File: config.mk
export PLATFORM = ihp-sg13g2
export DESIGN_NAME = program_sequencer
export DESIGN_NICKNAME = d
export VERILOG_FILES = /design/src/rtl/program_sequencer.sv
export SDC_FILE = /design/constraint.sdc
export NUM_CORES = 1
export LEC_CHECK = 0
export BUFFER_PORTS_ARGS = -buffer_cell sg13g2_buf_4
export CORE_AREA = 30 30 93 96
export DETAILED_ROUTE_END_ITERATION = 7
export DIE_AREA = 0 0 123 126
export PLACE_DENSITY = 0.79
export SETUP_SLACK_MARGIN = 0.2
export SYNTH_ARGS = -nofsm -noshare
export SYNTH_HDL_FRONTEND = slang
export SYNTH_SLANG_ARGS = --single-unit
export TNS_END_PERCENT = 20
File: constraint.sdc
create_clock -name clk -period 2.47 [get_ports clk]
set_input_delay 0.494 -clock clk [delete_from_list [all_inputs] [get_ports clk]]
set_output_delay 0.494 -clock clk [all_outputs]
set_load 0.02 [all_outputs]
File: src/rtl/program_sequencer.sv
// Program sequencer: owns the PC and picks the next program-memory address.
// Optional jump trace buffer is enabled with `define PS_JUMP_TRACE_EN.
module program_sequencer #(
    parameter int PC_WIDTH  = 8,
    parameter int CNT_WIDTH = 8
) (
    input  logic                   clk,
    input  logic                   reset_n,
    input  logic                   sync_reset,
    input  logic                   hold,
    input  logic                   jmp,
    input  logic                   jmp_nz,
    input  logic                   dont_jmp,
    input  logic [3:0]             ir_nibble,
    output logic [PC_WIDTH-1:0]    pm_addr,
    output logic [PC_WIDTH-1:0]    pc,
    output logic                   jump_taken,
    output logic [CNT_WIDTH-1:0]   jmp_count,
`ifdef PS_JUMP_TRACE_EN
    input  logic [1:0]             trace_idx,
    output logic [2*PC_WIDTH-1:0]  trace_data,
`endif
    output logic [7:0]             from_PS
);

    typedef enum logic [1:0] {
        SEL_RESTART,
        SEL_HOLD,
        SEL_JUMP,
        SEL_SEQ
    } addr_sel_e;

    addr_sel_e               sel;
    logic [PC_WIDTH-1:0]     pc_q, pc_d;
    logic [PC_WIDTH-1:0]     target;
    logic [CNT_WIDTH-1:0]    cnt_q, cnt_d;
    logic                    jump_req;

    assign target   = {ir_nibble, {(PC_WIDTH-4){1'b0}}};
    assign jump_req = jmp || (jmp_nz && !dont_jmp);

    // reset_n forces the restart path so pm_addr reads 0 during reset
    always_comb begin
        sel = SEL_SEQ;
        if (!reset_n || sync_reset) begin
            sel = SEL_RESTART;
        end else if (hold) begin
            sel = SEL_HOLD;
        end else if (jump_req) begin
            sel = SEL_JUMP;
        end
    end

    always_comb begin
        pm_addr    = pc_q + PC_WIDTH'(1);
        jump_taken = 1'b0;
        unique case (sel)
            SEL_RESTART: pm_addr = '0;
            SEL_HOLD:    pm_addr = pc_q;
            SEL_JUMP: begin
                pm_addr    = target;
                jump_taken = 1'b1;
            end
            SEL_SEQ:     pm_addr = pc_q + PC_WIDTH'(1);
            default:     pm_addr = '0;
        endcase
    end

    always_comb begin
        pc_d  = pm_addr;
        cnt_d = cnt_q;
        if (jump_taken && (cnt_q != {CNT_WIDTH{1'b1}})) begin
            cnt_d = cnt_q + CNT_WIDTH'(1);
        end
    end

    always_ff @(posedge clk or negedge reset_n) begin
        if (!reset_n) begin
            pc_q  <= '0;
            cnt_q <= '0;
        end else begin
            pc_q  <= pc_d;
            cnt_q <= cnt_d;
        end
    end

    assign pc        = pc_q;
    assign jmp_count = cnt_q;

    generate
        if (PC_WIDTH >= 8) begin : g_dbg_wide
            assign from_PS = pc_q[7:0];
        end else begin : g_dbg_narrow
            assign from_PS = {{(8-PC_WIDTH){1'b0}}, pc_q};
        end
    endgenerate

`ifdef PS_JUMP_TRACE_EN
    logic [2*PC_WIDTH-1:0] trace_q [4];
    logic [2*PC_WIDTH-1:0] trace_d [4];
    logic [1:0]            wp_q, wp_d;
    logic [1:0]            rd_idx;

    always_comb begin
        trace_d = trace_q;
        wp_d    = wp_q;
        if (jump_taken) begin
            trace_d[wp_q] = {pc_q, target};
            wp_d          = wp_q + 2'd1;
        end
    end

    always_ff @(posedge clk or negedge reset_n) begin
        if (!reset_n) begin
            for (int i = 0; i < 4; i++) begin
                trace_q[i] <= '0;
            end
            wp_q <= '0;
        end else begin
            trace_q <= trace_d;
            wp_q    <= wp_d;
        end
    end

    // wp points at the next free slot, so the newest entry is wp-1
    assign rd_idx     = wp_q - 2'd1 - trace_idx;
    assign trace_data = trace_q[rd_idx];
`endif

endmodule

==> key figures, run 1 <==
Outcome
  • Status: finished, final reports clean

Yosys
  • Largest area contributor in the netlist: dfrbpq_1
  • Largest family of logic cells by synthesized area: simple AND/OR/NAND/NOR gates
  • Top-count cell post-synth: dfrbpq_1
  • Post-synthesis xor/xnor area fraction: 6.69%
  • Post-synthesis cell type count: 26
  • Compound-Gate Fraction of Synth Area: under 10%
  • Sequential share of the synthesized area: 51.6%
  • Top cell type's share of synthesized area: 51.6%
  • Synthesized flop and latch total: 16
  • Simple-Gate Fraction of Synth Area: 25.3%
  • Post-synthesis mux area share: roughly 1.2%
  • Avg Inst Size Synth: roughly 17 um2
  • Mapped Area: about 1500 um2
  • List of most frequent post-synthesis cells: dfrbpq_1 (16), buf_1 (8), nor2_1 (7), o21ai_1 (7), nand3_1 (6)
  • Main synth FF type: dfrbpq_1
  • Synth warn: 1
  • Top post-synthesis cells by area: dfrbpq_1 (52%), xnor2_1 (4.8%), o21ai_1 (4.2%), buf_1 (3.8%), nand3_1 (3.6%)
  • Synth Net Count: 100
  • Cells after synthesis: 89

Routing
  • Vias: 784
  • Iteration-0 DRC Markers: 31
  • Iteration count of the initial detailed-routing pass: 4
  • Final antenna-violating net count: 0
  • WL/cell: around 29 um
  • Vias per cell: 5.94
  • DRC Markers: 0
  • Post-Route WL: 3890 um

Timing
  • Final Hold Viols: 0
  • Slew Limit Fails: 0
  • Final setup fails: 0
  • Pins over their fanout limit: 0
  • Setup ws final: 0.499 ns
  • Minimum clock period after layout: 1.97 ns
  • Relative slew slack: 86.5%
  • Final setup TNS: 0 ns
  • Final Cycle Share: 79.8%
  • RSZ-0062 raised after global routing: false
  • F_max: 507 MHz
  • Clock skew: 0.00794 ns
  • Tightest Pin Transition: around 0.34 ns

Critical path
  • R2r setup slk: 1.36 ns
  • Crit end category: primary output
  • Path depth of the worst reg2reg path: 5
  • Reg2reg start: jmp_count[0]
  • CP arrival: 1.48 ns
  • Reg2reg end: jmp_count[3]
  • Worst-path maximum fanout: 8
  • Critical Path RT: between 1.5 and 2 ns
  • Type of origin of the critical path: input port
  • Path type of the worst setup path: input port to primary output

Min path
  • Hold EP: jmp_count[3]
  • Hold Path Depth: 1
  • Hold Path Class: register to register
  • HP Start: jmp_count[3]

Global route
  • First-pass GRT wire length: 5830 um
  • Grt ovf: 0
  • Largest net degree at the start of global routing: 9
  • Initial antenna violation count: 0
  • GRT Util Overall: 3.52%
  • Vias in the first global route: 799

Die
  • Die X: 123 um
  • Tap cells: 0
  • Die height: between 100 and 150 um
  • Die area: 15500 um2
  • Site Rows: 17
  • Initial Utilization: 37.9%
  • Io pins: 44
  • Core Footprint: 4010 um2

Flow run
  • Max-cap violations: 0

Clocking
  • Root Driver: buf_2
  • Hold bufs inserted after CTS: 0
  • CTS Buf Count: 5
  • Clock sinks: 16
  • CTS max path bufs: 2
  • Later-pin clock latency in the skew report: 0.18 ns
  • H-tree depth: 2
  • Postcts setup bufs: 0
  • CTS resizes: 0
  • CTS tree: done
  • Clock-pin slew on the worst setup and hold paths: 0.05 ns

Placed design
  • DP HPWL: 3340 um
  • Post-DP Area: 2110 um2
  • DP Worst Slack: 0.494 ns
  • Input/output buffers: 43
  • Cell count after placement: 127
  • Final GP Congestion: between 0.5 and 0.6

Pwr
  • Leakage: between 100 and 150 nW
  • Peak supply drop: 2.23 mV
  • Power per cell area: 308 nW/um2

Cells and area
  • Layout cell share with drive strength beyond 1: 39.4%
  • Fin nets: 145
  • Non-Filler Instances: about 130
  • Design Area, Final: 2150 um2
  • P&R area growth vs syn: 41.7%
  • N_diodes: 0
## power breakdown
group / switching, W / internal, W
combinational: 0.0000646 / 0.0000692
sequential: 0.0000296 / 0.000405
clock: 0.0000546 / 0.0000400
## worst max-delay path by stage
stage,from,endpoint
after CTS,sync_reset,pm_addr[6]
after global routing,sync_reset,pm_addr[6]
after global placement,sync_reset,pm_addr[6]
final,sync_reset,pm_addr[6]
after floorplan,sync_reset,pm_addr[6]
after detailed placement,sync_reset,pm_addr[6]
## cell families after synthesis
kind of cell	after synthesis
xor gates and xnor gates	7
and+or+nand+nor	38
AOI/OAI and AO/OA	15
muxes	1
buffers and inverters	12
DFF	16
## registers in the layout (all words and copies together), names as in the netlist
signal	count
from_PS	8
jmp_count	8
## final cells by class
| cell class | instances | area [um2] |
|---|---|---|
| Clock buffer | 5 | 45.4 |
| Fill cell | 229 | 1860 |
| Inverter | 4 | 21.8 |
| Multi-Input combinational cell | 61 | 655 |
| Sequential cell | 16 | 784 |
| Timing Repair Buffer | 46 | 646 |
## per-stage QoR
stage	hold slack, ns	power [W]	util, %
3_3_place_gp	0.281	0.000571	52.5
3_5_place_dp	0.289	0.000575	52.5
5_1_grt	0.321	0.000686	53.7
6_report	0.305	0.000663	53.7
4_1_cts	0.308	0.000667	53.7
2_1_floorplan	0.324	0.000490	-
## layer usage
layer | GRT usage [%] | up-vias | wire length [um]
Metal4 | 0 | 0 | 8
Metal2 | 8.28 | 376 | 1960
Metal1 | - | 404 | -
Metal3 | 6.08 | 4 | 1920
Metal5 | 0 | - | 0
## critical path, cell delays in order
cell,delay (ns)
buf_4,0.05
nand2b_2,0.13
nor4_2,0.28
and3_1,0.22
nor2_1,0.04
o21ai_1,0.12
buf_4,0.14
## cells in the final DEF, fill, tap and decap left out
master and count:
buf_4 43, dfrbpq_1 16, nor2_1 7, o21ai_1 7, nand3_1 6, nand2_1 5, xnor2_1 5, buf_2 5
inv_1 4, a22oi_1 4, nor2b_1 3, and4_1 3, nand3b_1 3, buf_1 3, and2_1 2, a21oi_1 2
a21o_1 2, xor2_1 2, nand2b_2 1, nor2_2 1, nor2b_2 1, nor4_2 1, and3_1 1, or4_1 1
nand2b_1 1, mux2_1 1, nand4_1 1, nor3_1 1
Note: power is estimated with default switching activity, not from simulation.
==> run 2: changes to the inputs <==
Clock period 2.47 ns to 1.9 ns, I/O delays scaled along.
==> key figures, run 2 (synthesis results as in run 1) <==
Outcome
  • Status: finished, final reports clean

Die
  • Die height: 126 um (unchanged)
  • Die area: 15500 um2 (unchanged)
  • Site Rows: 17 (unchanged)
  • Core Footprint: 4010 um2 (unchanged)
  • Die X: 123 um (unchanged)
  • Initial Utilization: 37.9% (unchanged)
  • Io pins: 44 (unchanged)
  • Tap cells: 0 (unchanged)

Clocking
  • Hold bufs inserted after CTS: 0 (unchanged)
  • H-tree depth: 2 (unchanged)
  • CTS tree: done
  • CTS max path bufs: 2 (unchanged)
  • Clock-pin slew on the worst setup and hold paths: 0.05 ns (about the same)
  • Clock sinks: 16 (unchanged)
  • Later-pin clock latency in the skew report: 0.19 ns (about the same)
  • CTS Buf Count: 5 (unchanged)
  • Root Driver: buf_2

Routing
  • Final antenna-violating net count: 0 (unchanged)
  • Wl on Metal2: 2080 um (+6.0%)
  • Vias per cell: 5.44 (-8.4%)
  • Iteration count of the initial detailed-routing pass: 4 (unchanged)
  • Iteration-0 DRC Markers: 58 (+87%)
  • Vias: 767 (-2.2%)
  • Post-Route WL: 4020 um (+3.4%)
  • WL/cell: 28.5 um (-3.2%)
  • Top Layer Used: Metal4
  • DRC Markers: 0 (unchanged)
  • Metal3 wire len: 1920 um (+0.21%)
  • Routed wl Metal4: 18 um (+130%)

Placed design
  • DP Worst Slack: 0.243 ns (-0.251 ns)
  • Input/output buffers: 43 (unchanged)
  • DP HPWL: 3340 um (-0.13%)
  • Final GP Congestion: 0.579 (-0.29%)

Timing
  • Minimum clock period after layout: 1.65 ns
  • Relative slew slack: 90.6% (+4.1 points)
  • Tightest Pin Transition: 0.236 ns (-0.103 ns)
  • RSZ-0062 raised after global routing: false
  • Slew Limit Fails: 0 (unchanged)
  • Final setup TNS: 0 ns (unchanged)
  • Final Hold Viols: 0 (unchanged)
  • F_max: 607 MHz
  • Final Cycle Share: between 80 and 90%
  • Clock skew: 0.00230 ns (-0.00564 ns)
  • Hold_ws: 0.303 ns (-0.00245 ns)
  • Pins over their fanout limit: 0 (unchanged)
  • Setup ws final: 0.253 ns (-0.246 ns)
  • Final setup fails: 0 (unchanged)

Global route
  • Vias in the first global route: 784 (-1.9%)
  • Initial antenna violation count: 0 (unchanged)
  • Grt ovf: 0 (unchanged)
  • Largest net degree at the start of global routing: 9 (unchanged)
  • First-pass GRT wire length: 5670 um (-2.7%)
  • GRT Util Overall: 3.55% (+0.026 points)

Cells and area
  • Layout Utilization: 55.9% (+2.2 points)
  • Layout cell share with drive strength beyond 1: 41.8% (+2.5 points)
  • Most common cell after layout, fill and taps aside: buf_4
  • Most frequent cells in the layout: buf_4 (44), dfrbpq_1 (13), buf_1 (10), o21ai_1 (7)
  • Fin nets: 154 (+6.2%)
  • P&R area growth vs syn: 47.6%
  • N_diodes: 0 (unchanged)

Critical path
  • Path type of the worst setup path: input port to primary output
  • Type of origin of the critical path: input port
  • Critical Path RT: 1.52 ns (-0.46 ns)
  • Worst-path maximum fanout: 2 (-6)
  • Crit end category: primary output
  • CP arrival: 1.27 ns (-0.21 ns)

Pwr
  • Leakage: 128 nW (-2.9%)
  • Peak supply drop: 2.36 mV (+5.9%)
  • Power per cell area: 385 nW/um2 (+25%)
  • Tot Pwr: 0.000862 W (+30%)

Min path
  • Hold Path Class: register to register

Flow run
  • Max-cap violations: 0 (unchanged)
-- run 2: layout make-up --
type	count	area, um2
Clock buffer	5	45.4
Fill cell	223	1770
Inverter	4	21.8
Multi-Input combinational cell	61	664
Sequential cell	16	789
Timing Repair Buffer	55	720
-- run 2: routing by layer --
metal   vias to the layer above  GRT usage, %
Metal1                      420             -
Metal2                      343          8.07
Metal3                        4          6.33
Metal4                        0             0
Metal5                        -             0
-- run 2: metrics by stage --
stage,instances,instance area [um2]
floorplan,89,1520
global placement,128,2110
detailed placement,128,2110
CTS,133,2160
global route,141,2240
finish,141,2240
-- run 2: timing repair --
action | in CTS | in global routing
resized for setup | 0 | 6
setup buffers | 0 | 8
endpoints found under the setup margin | 0 | 4
-- run 2: worst paths after layout --
| check | start | end | slack, ns | cells past startpoint |
|---|---|---|---|---|
| setup / recovery | sync_reset | pm_addr[6] | 0.25 | 8 |
| hold / removal | jmp_count[3] | jmp_count[3] | 0.30 | 1 |
| setup reg to reg | jmp_count[0] | jmp_count[3] | 0.78 | 5 |
| hold reg to reg | jmp_count[3] | jmp_count[3] | 0.30 | 1 |
| max in group asynchronous | reset_n | jmp_count[4] | 1.22 | 2 |
| min in group asynchronous | reset_n | jmp_count[5] | 0.38 | 1 |
-- run 2: where the power goes --
part / switching (W) / internal, W
Sequential: 0.0000376 / 0.000526
Combinational: 0.0000836 / 0.0000922
Clock: 0.0000703 / 0.0000519
-- run 2: worst max-delay path: stages --
cell and delay, ns:
buf_4 0.06, nand2b_2 0.11, nor4_2 0.17, buf_1 0.10
and3_1 0.13, nor2_1 0.04, o21ai_1 0.14, buf_4 0.15
